### src/rtl/dll_pkg.sv
// Shared constants, state encoding and saturating code arithmetic for the
// FMDLL delay-code controller.
package dll_pkg;

    localparam int W          = 10;
    localparam int SETTLE     = 3;
    localparam int FILT_LEN   = 4;
    localparam int LOCK_CNT   = 8;

    localparam logic [W-1:0] CODE_MID   = W'(512);
    localparam logic [W-1:0] CODE_MAX   = W'(1023);
    localparam logic [W-1:0] RECOV_STEP = W'(64);

    typedef enum logic [2:0] {
        IDLE    = 3'd0,
        SAR     = 3'd1,
        TRACK   = 3'd2,
        RECOVER = 3'd3,
        HOLD    = 3'd4
    } state_t;

    function automatic logic [W-1:0] sat_add(input logic [W-1:0] a, input logic [W-1:0] d);
        logic [W:0] s;
        s = {1'b0, a} + {1'b0, d};
        return s[W] ? CODE_MAX : s[W-1:0];
    endfunction

    function automatic logic [W-1:0] sat_sub(input logic [W-1:0] a, input logic [W-1:0] d);
        return (a < d) ? '0 : a - d;
    endfunction

endpackage

### src/rtl/dll_vote_filter.sv
// Signed PD vote accumulator with post-step settle blanking; emits one-cycle
// step_up/step_dn pulses when the net vote reaches +/-FILT_LEN.
module dll_vote_filter
    import dll_pkg::*;
(
    input  logic clk_ext,
    input  logic rst,
    input  logic clr_i,
    input  logic blank_i,
    input  logic act_i,
    input  logic up_i,
    input  logic dn_i,
    output logic step_up_o,
    output logic step_dn_o
);

    localparam int VW  = $clog2(FILT_LEN) + 2;
    localparam int SCW = $clog2(SETTLE + 1);
    localparam logic signed [VW-1:0] V_UP = VW'(FILT_LEN - 1);
    localparam logic signed [VW-1:0] V_DN = VW'(1 - FILT_LEN);
    localparam logic signed [VW-1:0] ONE  = VW'(1);

    logic signed [VW-1:0] v_q, v_d;
    logic [SCW-1:0]       b_q, b_d;
    logic                 up_only, dn_only;

    assign up_only   = up_i & ~dn_i;
    assign dn_only   = dn_i & ~up_i;
    // The vote that lands the accumulator on the threshold is the step itself
    assign step_up_o = act_i && (b_q == '0) && up_only && (v_q == V_UP);
    assign step_dn_o = act_i && (b_q == '0) && dn_only && (v_q == V_DN);

    always_comb begin
        v_d = v_q;
        b_d = b_q;
        if (blank_i) begin
            v_d = '0;
            b_d = SCW'(SETTLE);
        end else if (clr_i) begin
            v_d = '0;
            b_d = '0;
        end else if (act_i) begin
            if (b_q != '0) begin
                b_d = b_q - SCW'(1);
            end else if (step_up_o || step_dn_o) begin
                v_d = '0;
                b_d = SCW'(SETTLE);
            end else if (up_only) begin
                v_d = v_q + ONE;
            end else if (dn_only) begin
                v_d = v_q - ONE;
            end
        end
    end

    always_ff @(posedge clk_ext) begin
        if (rst) begin
            v_q <= '0;
            b_q <= '0;
        end else begin
            v_q <= v_d;
            b_q <= b_d;
        end
    end

endmodule

### src/rtl/dll_code_ctrl.sv
// FMDLL delay-code controller: SAR coarse acquisition, vote-filtered
// bang-bang tracking with lock detection, and harmonic-lock recovery.
module dll_code_ctrl
    import dll_pkg::*;
(
    input  logic         clk_ext,
    input  logic         rst,
    input  logic         en,
    input  logic         pd_up,
    input  logic         pd_dn,
    input  logic         hld1,
    input  logic         hld2,
    output logic [W-1:0] Q,
    output logic         locked,
    output logic         cal_done,
    output logic [2:0]   state
);

    localparam int BW  = $clog2(W);
    localparam int SCW = $clog2(SETTLE + 1);
    localparam int LW  = $clog2(LOCK_CNT + 1);

    state_t         state_q, state_d;
    logic [W-1:0]   q_q, q_d;
    logic [BW-1:0]  bit_q, bit_d;
    logic [SCW-1:0] cnt_q, cnt_d;
    logic [LW-1:0]  lock_cnt_q, lock_cnt_d;
    logic           has_last_q, has_last_d;
    logic           last_up_q, last_up_d;
    logic           locked_q, locked_d;
    logic           cal_q, cal_d;
    logic           blank, clr, step_up, step_dn;

    assign clr = (state_d != TRACK);

    dll_vote_filter u_filt (
        .clk_ext   (clk_ext),
        .rst       (rst),
        .clr_i     (clr),
        .blank_i   (blank),
        .act_i     (state_q == TRACK),
        .up_i      (pd_up),
        .dn_i      (pd_dn),
        .step_up_o (step_up),
        .step_dn_o (step_dn)
    );

    always_comb begin
        state_d    = state_q;
        q_d        = q_q;
        bit_d      = bit_q;
        cnt_d      = cnt_q;
        lock_cnt_d = lock_cnt_q;
        has_last_d = has_last_q;
        last_up_d  = last_up_q;
        locked_d   = locked_q;
        cal_d      = cal_q;
        blank      = 1'b0;

        case (state_q)
            IDLE: begin
                if (en) begin
                    state_d = SAR;
                    q_d     = CODE_MID;
                    bit_d   = BW'(W - 1);
                    cnt_d   = '0;
                end
            end
            SAR: begin
                if (cnt_q != SCW'(SETTLE)) begin
                    cnt_d = cnt_q + SCW'(1);
                end else begin
                    cnt_d = '0;
                    if (pd_dn && !pd_up) q_d[bit_q] = 1'b0;
                    if (bit_q != '0) begin
                        bit_d      = bit_q - BW'(1);
                        q_d[bit_d] = 1'b1;
                    end else begin
                        state_d    = TRACK;
                        cal_d      = 1'b1;
                        blank      = 1'b1;
                        lock_cnt_d = '0;
                        has_last_d = 1'b0;
                    end
                end
            end
            TRACK: begin
                if (step_up) q_d = sat_add(q_q, W'(1));
                if (step_dn) q_d = sat_sub(q_q, W'(1));
                if (step_up || step_dn) begin
                    // A reversal extends the lock run; a repeat breaks it
                    if (has_last_q && (last_up_q != step_up)) begin
                        if (lock_cnt_q != LW'(LOCK_CNT)) lock_cnt_d = lock_cnt_q + LW'(1);
                        if (lock_cnt_q >= LW'(LOCK_CNT - 1)) locked_d = 1'b1;
                    end else if (has_last_q) begin
                        lock_cnt_d = '0;
                        locked_d   = 1'b0;
                    end
                    has_last_d = 1'b1;
                    last_up_d  = step_up;
                end
            end
            RECOVER: begin
                state_d = HOLD;
                cnt_d   = '0;
            end
            HOLD: begin
                if (hld1 || hld2) begin
                    cnt_d = '0;
                end else if (cnt_q == SCW'(SETTLE - 1)) begin
                    state_d = TRACK;
                    cnt_d   = '0;
                end else begin
                    cnt_d = cnt_q + SCW'(1);
                end
            end
            default: state_d = IDLE;
        endcase

        // Jump is applied on entry so RECOVER already presents the new code
        if ((state_q == SAR || state_q == TRACK) && (hld1 || hld2)) begin
            state_d    = RECOVER;
            q_d        = hld1 ? sat_sub(q_q, RECOV_STEP) : sat_add(q_q, RECOV_STEP);
            bit_d      = bit_q;
            cnt_d      = '0;
            lock_cnt_d = '0;
            has_last_d = 1'b0;
            locked_d   = 1'b0;
            cal_d      = cal_q;
            blank      = 1'b0;
        end

        if (!en && state_q != IDLE) begin
            state_d    = IDLE;
            q_d        = q_q;
            bit_d      = bit_q;
            cnt_d      = '0;
            lock_cnt_d = '0;
            has_last_d = 1'b0;
            locked_d   = 1'b0;
            cal_d      = 1'b0;
            blank      = 1'b0;
        end
    end

    always_ff @(posedge clk_ext) begin
        if (rst) begin
            state_q    <= IDLE;
            q_q        <= CODE_MID;
            bit_q      <= '0;
            cnt_q      <= '0;
            lock_cnt_q <= '0;
            has_last_q <= 1'b0;
            last_up_q  <= 1'b0;
            locked_q   <= 1'b0;
            cal_q      <= 1'b0;
        end else begin
            state_q    <= state_d;
            q_q        <= q_d;
            bit_q      <= bit_d;
            cnt_q      <= cnt_d;
            lock_cnt_q <= lock_cnt_d;
            has_last_q <= has_last_d;
            last_up_q  <= last_up_d;
            locked_q   <= locked_d;
            cal_q      <= cal_d;
        end
    end

    assign Q        = q_q;
    assign locked   = locked_q;
    assign cal_done = cal_q;
    assign state    = state_q;

endmodule

### config.mk
export PLATFORM = ihp-sg13g2
export DESIGN_NAME = dll_code_ctrl
export DESIGN_NICKNAME = d
export VERILOG_FILES = /design/src/rtl/dll_pkg.sv /design/src/rtl/dll_vote_filter.sv /design/src/rtl/dll_code_ctrl.sv
export SDC_FILE = /design/constraint.sdc
export NUM_CORES = 1
export LEC_CHECK = 0
export ABC_AREA = 0
export BUFFER_PORTS_ARGS = -buffer_cell sg13g2_buf_2
export CAP_MARGIN = 10
export CORE_AREA = 20 20 127 130
export CTS_CLUSTER_SIZE = 8
export DETAILED_ROUTE_END_ITERATION = 16
export DIE_AREA = 0 0 147 150
export PLACE_DENSITY = 0.62
export SLEW_MARGIN = 5
export SYNTH_ARGS = -nofsm -noshare
export SYNTH_HDL_FRONTEND = slang
export SYNTH_SLANG_ARGS = --single-unit
### constraint.sdc
create_clock -name clk_ext -period 4.19 [get_ports clk_ext]
set_input_delay 0.6285 -clock clk_ext [delete_from_list [all_inputs] [get_ports clk_ext]]
set_output_delay 0.6285 -clock clk_ext [all_outputs]
set_load 0.005 [all_outputs]
==> flow_summary.toml, run 1 <==
[worst_setup_path]
critPathArrivalTime_ps = 1980
end_kind = "register"
crit_chain = "buf_2 > nor2_1 > nor3_1 > buf_1 > a221oi_1 > buf_1 > a21o_1 > inv_1 > a21oi_1"
cp-start-kind = "primary input"
crit_required_ps = 4290
crit_fanout = 8
cp_common_cell = "buf_1"
critPathKind = "in2reg"
worstSetupStartpoint = "hld2"
reg2reg_setup_slack_ps = 2330
reg2reg_depth = 9
regToRegStartpoint = "state[1]"
critPathSlowestCell = "nor3_1"
cpPeakStageDelay_ps = 330
regToRegEndpoint = "Q[2]"

[route]
wl_metal2_um = 5866
via_per_inst = 6.336
vias = 3168
wl_um = 11430
wl_per_cell_um = 22.86
routed-wl-metal4_um = 509
drc_errors = 0
firstDrtPassIters = 5
ant_nets = 0
drtIter0Drc = 245
wl_metal3_um = 5054

[sta]
fin_skew_ps = 8.244
slew_viol_final = 0
finalSetupViolations = 0
slew_headroom_pct = 82.33
setup_tns_ps = 0
hold_ws_ps = 292.9
max_freq_ghz = 0.5325
max_slew.worst_pin.slew_ps = 443.0
worst_slack_ps = 2312
min_period_over_period_pct = 44.82
hold_viol = 0
period_minus_slack_ps = 1878
rsz0062_at_grt = "false"
drv_fanout = 0

[global_routing]
grt_max_degree = 9
grt_overflow = 0
antenna_found_initial = 0
first_global_vias = 3100
track_usage_pct = 7.305
grt_pass1_wl_um = 18530

[cts]
cts_max_level = 3
cts.sink_count = 33
clk_pin_slew_ps = 40
clock_latency_ps = 230
cts_setup_buffers = 0
root_buffer = "buf_4"
cts_buffer_depth = 2
cts_tree = "done"
ctsResizeCount = 0
numCtsBuffers = 9
cts-hold-fix-buffers = 0

[finish]
antenna_cells = 0
nets = 502
drive_above_1_share_pct = 7.400
fin_area_um2 = 5899
fillCellCount = 725
final_cell_mix = "59 x o21ai_1, 43 x nor2_1, 38 x nand2_1, 36 x a21oi_1"
final_common_cell = "o21ai_1"
syn2layout_area_growth_pct = 7.649

[placement]
gp_congestion = 0.4780
place_area_um2 = 5730
dp_hpwl_um = 8924
dp_slack_ps = 2069
port_buffers = 21

[floorplan]
die_h_um = 150
die_w_um = 147
core-area_um2 = 11280
start_util_pct = 48.58
io_pins = 22
std_cell_rows = 28
die_area_um2 = 22050
nWellTaps = 0

[min_path]
min_to = "cal_done"
hold_start = "cal_done"
holdPathStages = 2
hp-class = "reg2reg"

[synth]
ys_ff_latch = 33
synth_area_um2 = 5479
syn-mean-instance-area_um2 = 12.37
synth_top_area_share_pct = 29.51
synth_area_leaders = "dfrbpq_1 30%, o21ai_1 9.8%, a21oi_1 6.0%"
netlist.top_cell.by_area = "dfrbpq_1"
yosys_warnings = 1
synth.distinct_cells = 33
yosysSeqAreaShare_pct = 29.51
syn_inst = 443

[pwr]
power_density_nw_per_um2 = 134.0
power_uw = 790.6
leakagePower_uw = 0.3419
ir_worst_vdd_v = 0.002936

[run]
drv_cap = 0

[outcome]
status = "finished, final reports clean"
[power breakdown]
part           switching [uW]  total (uW)  internal [uW]
combinational             102         165           63.0
clock                    83.7         168           83.6
sequential               13.1         457            444
total                     199         791            591
[Yosys cell counts (all sizes together)]
master,instances
a21o,10
a21oi,38
a221oi,12
a22oi,9
and2,10
and3,7
and4,4
buf,42
dfrbpq,33
inv,25
mux2,3
nand2,38
nand2b,11
nand3,23
nand3b,6
nand4,5
nor2,43
nor2b,14
nor3,15
nor4,13
o21ai,59
or2,9
or3,2
or4,2
tiehi,1
xnor2,8
xor2,1
[logic make-up after synthesis]
| family | Yosys count | share of synthesized area, % |
|---|---|---|
| other | 1 | 0.1325 |
| and+or+nand+nor | 202 | 33.84 |
| DFF | 33 | 29.51 |
| xor gates and xnor gates | 9 | 2.384 |
| muxes | 3 | 0.9934 |
| buffers and inverters | 67 | 9.603 |
| AOI/OAI and AO/OA | 128 | 23.54 |
[layer usage]
layer | vias up | GRT usage, % | part of all wire [%]
Metal1 | 1644 | - | -
Metal2 | 1427 | 18.56 | 51
Metal3 | 95 | 11.31 | 44
Metal4 | 2 | 0.3661 | 4.5
Metal5 | - | 0 | 0
[sequential cells by signal, summed over array words and instances, names as in the netlist]
register / count
Q: 10
bit_q: 4
lock_cnt_q: 4
u_filt.v_q: 4
state: 3
cnt_q: 2
u_filt.b_q: 2
cal_done: 1
has_last_q: 1
last_up_q: 1
locked: 1
[worst max path at each step]
stage,to,slack [ps],depth (start not counted)
CTS,Q[2],2300,9
global placement,Q[7],2120,8
global route,Q[2],2180,9
detailed placement,Q[2],2070,9
finish,Q[2],2310,9
floorplan,Q[5],2470,9
[area by class of cell]
type | instances | area [um2] | area share, %
clock inverters | 7 | 38.10 | 0.6460
tie cells | 33 | 239.5 | 4.060
inverters | 25 | 136.1 | 2.307
flip-flops and latches | 33 | 1617 | 27.41
multi-input cells | 342 | 3329 | 56.44
clock buffers | 9 | 130.6 | 2.215
repair buffers | 51 | 408.2 | 6.921
[worst max-delay path, delay by kind of cell]
kind | cells | cell delay, ps
and+or+nand+nor | 2 | 410
AOI/OAI and AO/OA | 3 | 380
buffers and inverters | 4 | 560
[through the flow]
stage / utilization [%] / std cells
global route: 52.30 / 500
CTS: 52.30 / 500
global placement: 50.80 / 484
floorplan: - / 475
detailed placement: 50.80 / 484
finish: 52.30 / 500
Note: power is estimated with default switching activity, not from simulation.
==> inputs of run 2 (changes only) <==
--- a/config.mk
+++ b/config.mk
@@ -12,7 +12,7 @@
 export CTS_CLUSTER_SIZE = 8
 export DETAILED_ROUTE_END_ITERATION = 16
 export DIE_AREA = 0 0 147 150
-export PLACE_DENSITY = 0.62
+export PLACE_DENSITY = 0.65
 export SLEW_MARGIN = 5
 export SYNTH_ARGS = -nofsm -noshare
 export SYNTH_HDL_FRONTEND = slang
==> constraint.sdc (replaced) <==
create_clock -name clk_ext -period 1.7 [get_ports clk_ext]
set_input_delay 0.255 -clock clk_ext [delete_from_list [all_inputs] [get_ports clk_ext]]
set_output_delay 0.255 -clock clk_ext [all_outputs]
set_load 0.005 [all_outputs]
==> flow_summary.toml, run 2 (same netlist as run 1, synthesis figures left out) <==
[finish]
fillCellCount = 706
nets = 516
drive_above_1_share_pct = 7.977
final_cell_mix = "59 x o21ai_1, 43 x nor2_1, 40 x buf_1, 38 x nand2_1, 36 x a21oi_1"
final_common_cell = "o21ai_1"
fin_util_pct = 53.39
largest_reg_flops = 10
antenna_cells = 0
syn2layout_area_growth_pct = 9.901
layout.cells.non_filler = 514

[cts]
numCtsBuffers = 9
cts_max_level = 3
cts_tree = "done"
ctsResizeCount = 0
cts-hold-fix-buffers = 0
clock_latency_ps = 240
clk_pin_slew_ps = 50
cts.sink_count = 33
cts_buffer_depth = 2
cts_setup_buffers = 0
root_buffer = "buf_4"

[worst_setup_path]
cpPeakStageDelay_ps = 300
crit_fanout = 8
cp_top_family = "simple AND/OR/NAND/NOR gates"
reg2reg_setup_slack_ps = 150
critPathArrivalTime_ps = 1640
regToRegEndpoint = "Q[8]"
end_kind = "register"
critPathSlowestCell = "nor4_2"
path_buf_inv = 1
critPathKind = "reg2reg"
reg2reg_depth = 7
cp_common_cell = "a221oi_1"
regToRegStartpoint = "state[1]"
cp-start-kind = "register"
crit_chain = "nand2b_2 > nor4_2 > nand2_1 > buf_1 > o21ai_1 > a221oi_1 > a221oi_1"
crit_required_ps = 1790

[pwr]
leakagePower_uw = 0.3407
ir_worst_vdd_v = 0.005389
power_density_nw_per_um2 = 328.8

[route]
wl_um = 11760
wl_per_cell_um = 22.88
vias = 3232
firstDrtPassIters = 4
wl_metal3_um = 5169
top_layer_used = "Metal4"
drc_errors = 0
via_per_inst = 6.288
wl_metal2_um = 6012
ant_nets = 0
routed-wl-metal4_um = 580
drtIter0Drc = 308

[min_path]
hp-class = "in2reg"
holdPathStages = 2
min_to = "u_filt.b_q[0]"
hold_start = "rst"

[sta]
fin_skew_ps = 11.32
max_slew.worst_pin.slew_ps = 363.6
slew_viol_final = 0
max_freq_ghz = 0.6447
hold_viol = 0
min_period_over_period_pct = 91.25
slew_headroom_pct = 85.50
setup_tns_ps = 0
rsz0062_at_grt = "false"
period_minus_slack_ps = 1551
drv_fanout = 0
finalSetupViolations = 0

[floorplan]
io_pins = 22
die_area_um2 = 22050
start_util_pct = 48.58
nWellTaps = 0
die_w_um = 147
std_cell_rows = 28
core-area_um2 = 11280
die_h_um = 150

[global_routing]
antenna_found_initial = 0
first_global_vias = 3202
grt_pass1_wl_um = 19220
grt_max_degree = 9
grt_overflow = 0
track_usage_pct = 7.581

[placement]
dp_hpwl_um = 9305
dpl.cell_count = 498
gp_congestion = 0.4771
port_buffers = 21

[outcome]
status = "finished, final reports clean"

[run]
drv_cap = 0
## run 2: changes by cell type in the layout (fill, tap and decap cells not counted)
cell,before,now
buf_1,30,40
buf_2,21,24
buf_8,0,1
## run 2: cell type report
| type | count | area [um2] | share of cell area (%) |
|---|---|---|---|
| multi-input combinational | 342 | 3329 | 55.29 |
| sequential | 33 | 1617 | 26.85 |
| timing repair buffer | 65 | 531.6 | 8.828 |
| tie | 33 | 239.5 | 3.977 |
| inverter | 25 | 136.1 | 2.260 |
| clock buffer | 9 | 130.6 | 2.169 |
| clock inverter | 7 | 38.10 | 0.6327 |
## run 2: worst max-delay path by stage
stage / endpoint / cells after the start / start / slack, ps
2_1_floorplan: Q[6] / 9 / state[2] / 350
3_3_place_gp: lock_cnt_q[3] / 9 / pd_up / 230
3_5_place_dp: Q[6] / 9 / pd_dn / 170
4_1_cts: Q[6] / 7 / state[2] / 170
5_1_grt: Q[6] / 7 / state[2] / 10
6_report: Q[8] / 7 / state[1] / 150
## run 2: stage by stage
step | power, uW | cell area, um2 | worst slack, ps | hold slack (ps)
CTS | 1985 | 6022 | 165.5 | 192.8
global route | 2073 | 6022 | 9.837 | 193.2
detailed placement | 1558 | 5853 | 170.6 | 276.8
global placement | 1554 | 5853 | 228.8 | 279.8
floorplan | 1446 | 5712 | 350.4 | 269.3
finish | 1980 | 6022 | 148.8 | 198.9
## run 2: layer usage
layer | GRT usage (%) | vias up
Metal1 | - | 1672
Metal2 | 19.47 | 1453
Metal3 | 11.41 | 107
Metal4 | 0.6245 | 0
Metal5 | 0 | -
## run 2: power by group
part	switching (uW)	internal [uW]
logic	264	163
clock network	220	206
registers	32.0	1090
total	516	1460
==> inputs of run 3 (changes only) <==
--- a/config.mk
+++ b/config.mk
@@ -8,12 +8,13 @@
 export ABC_AREA = 0
 export BUFFER_PORTS_ARGS = -buffer_cell sg13g2_buf_2
 export CAP_MARGIN = 10
-export CORE_AREA = 20 20 127 130
+export CORE_AREA = 25 25 131 134
 export CTS_CLUSTER_SIZE = 8
 export DETAILED_ROUTE_END_ITERATION = 16
-export DIE_AREA = 0 0 147 150
+export DIE_AREA = 0 0 156 159
 export PLACE_DENSITY = 0.65
 export SLEW_MARGIN = 5
 export SYNTH_ARGS = -nofsm -noshare
 export SYNTH_HDL_FRONTEND = slang
+export SYNTH_HIERARCHICAL = 1
 export SYNTH_SLANG_ARGS = --single-unit
==> flow_summary.toml, run 3 <==
[worst_setup_path]
cp.depth = 12
critPathCapture = "Q[1]"
crit_chain = "nor2_2 > nand2_2 > inv_2 > nand2b_1 > nor2_2 > nand2_2 > nor2_2 > nor4_1 > a21oi_1 > o21ai_1 > nor4_1 > nor3_2"
worstSetupStartpoint = "state[0]"
cpPeakStageDelay_ps = 270
reg2reg_depth = 12
crit_required_ps = 1810
cp_common_cell = "nor2_2"
critPathSlowestCell = "nor4_1"
regToRegStartpoint = "state[0]"
cp_top_family = "simple AND/OR/NAND/NOR gates"
critPathArrivalTime_ps = 1690
critPathKind = "reg2reg"
crit_fanout = 4
end_kind = "register"
reg2reg_setup_slack_ps = 120
path_buf_inv = 1
cp-start-kind = "register"
regToRegEndpoint = "Q[1]"

[global_routing]
first_global_vias = 3173
grt_overflow = 0
antenna_found_initial = 0
track_usage_pct = 6.525
grt_pass1_wl_um = 18860
grt_max_degree = 9

[synth]
synth_top_flop_cell = "dfrbpq_1"
yosysSeqAreaShare_pct = 30.00
syn-mean-instance-area_um2 = 12.59
synth_area_leaders = "dfrbpq_1 30%, nor2_1 8.8%, o21ai_1 5.4%"
synthSimpleGateAreaFrac_pct = 40.61
synth_common_cells = "65 x nor2_1, 33 x dfrbpq_1, 32 x o21ai_1"
netlist.top_cell.by_area = "dfrbpq_1"
muxShareOfSynthArea_pct = 2.357
synth_most_common_cell = "nor2_1"
synth_compound_area_share_pct = 18.07
ys_ff_latch = 33
synth_area_um2 = 5389
synth_top_area_share_pct = 30.00
synth.distinct_cells = 35
synthXorXnorAreaFrac_pct = 2.155
synth_comb_area_leader = "simple AND/OR/NAND/NOR gates"
yosys_warnings = 4
syn_inst = 428

[sta]
slew_viol_final = 0
rsz0062_at_grt = "false"
fin_skew_ps = 9.850
drv_fanout = 0
setup_tns_ps = 0
max_slew.worst_pin.slew_ps = 268.8
worst_slack_ps = 118.8
hold_viol = 0
slew_headroom_pct = 89.28
finalSetupViolations = 0
hold_ws_ps = 276.0
min_period_over_period_pct = 93.01
period_minus_slack_ps = 1581
max_freq_ghz = 0.6324

[floorplan]
core-area_um2 = 11130
std_cell_rows = 28
io_pins = 22
nWellTaps = 0
die_h_um = 159
die_w_um = 156
die_area_um2 = 24800
start_util_pct = 48.43

[cts]
clock_latency_ps = 230
numCtsBuffers = 9
cts.sink_count = 33
cts_tree = "done"
cts_buffer_depth = 2
root_buffer = "buf_4"
cts_max_level = 3
cts-hold-fix-buffers = 0
clk_pin_slew_ps = 40

[finish]
largest_reg_flops = 10
final_common_cell = "nor2_1"
syn2layout_area_growth_pct = 15.82
fin_util_pct = 56.10
fin_area_um2 = 6242
final_cell_mix = "61 x nor2_1, 49 x buf_1, 33 x tiehi, 32 x dfrbpq_1, 32 x o21ai_1"
antenna_cells = 0
drive_above_1_share_pct = 12.60
nets = 526

[route]
wl_um = 11860
vias = 3273
via_per_inst = 6.246
firstDrtPassIters = 4
drtIter0Drc = 285
wl_metal2_um = 6062
routed-wl-metal4_um = 389
wl_per_cell_um = 22.63
drc_errors = 0
ant_nets = 0
wl_metal3_um = 5400
top_layer_used = "Metal5"

[pwr]
leakagePower_uw = 0.3195
power_density_nw_per_um2 = 349.8
ir_worst_vdd_v = 0.003297

[outcome]
status = "finished, final reports clean"

[placement]
port_buffers = 21
dp_hpwl_um = 9325
dp_slack_ps = -38.47
place_area_um2 = 5940
gp_congestion = 0.4725

[min_path]
hp-class = "in2reg"

[run]
drv_cap = 0
[run 3: worst min-delay path, stage by stage]
cell	delay (ps)
buf_2	70
or2_1	100
nor2b_1	40
[run 3: metrics by stage]
stage	total power, uW	std cells
after floorplan	1582	459
after global placement	1738	503
after detailed placement	1744	503
after CTS	2178	519
after global routing	2308	524
final	2183	524
[run 3: routing by layer]
layer / track usage, % / up-vias
Metal1: - / 1689
Metal2: 16.04 / 1515
Metal3: 10.59 / 67
Metal4: 0 / 2
Metal5: 0 / -
[run 3: logic make-up (layout without fill, tap and decap cells)]
logic type / after synthesis / count (layout)
simple gates: 236 / 236
compound gates: 95 / 95
other cells: 2 / 33
mux: 7 / 7
xor+xnor: 8 / 8
flops: 33 / 33
buf+inv: 47 / 112
[run 3: what timing repair did]
action	4_1_cts	5_1_grt
gates resized for setup	0	17
setup endpoints to repair	0	17
setup buffers	0	5
endpoints found under the hold margin	0	0
[run 3: worst min-delay path by stage]
stage	start	end	slack, ps	cells after the start
final	rst	state[1]	280	3
after global routing	en	state[0]	250	3
after CTS	en	state[0]	270	3
after detailed placement	cal_done	cal_done	290	2
after global placement	cal_done	cal_done	290	2
after floorplan	cal_done	cal_done	270	2
[run 3: cell type report]
| cell class | instances | area (um2) |
|---|---|---|
| fill | 669 | 4884 |
| multi-input combinational | 346 | 3482 |
| sequential | 33 | 1618 |
| timing repair buffer | 76 | 620.5 |
| tie | 33 | 239.5 |
| clock buffer | 9 | 130.6 |
| inverter | 20 | 112.5 |
| clock inverter | 7 | 38.10 |
[run 3: power by group]
group / internal, uW / total, uW / switching [uW]
sequential: 1110 / 1150 / 39.5
combinational: 236 / 602 / 366
clock: 207 / 432 / 225
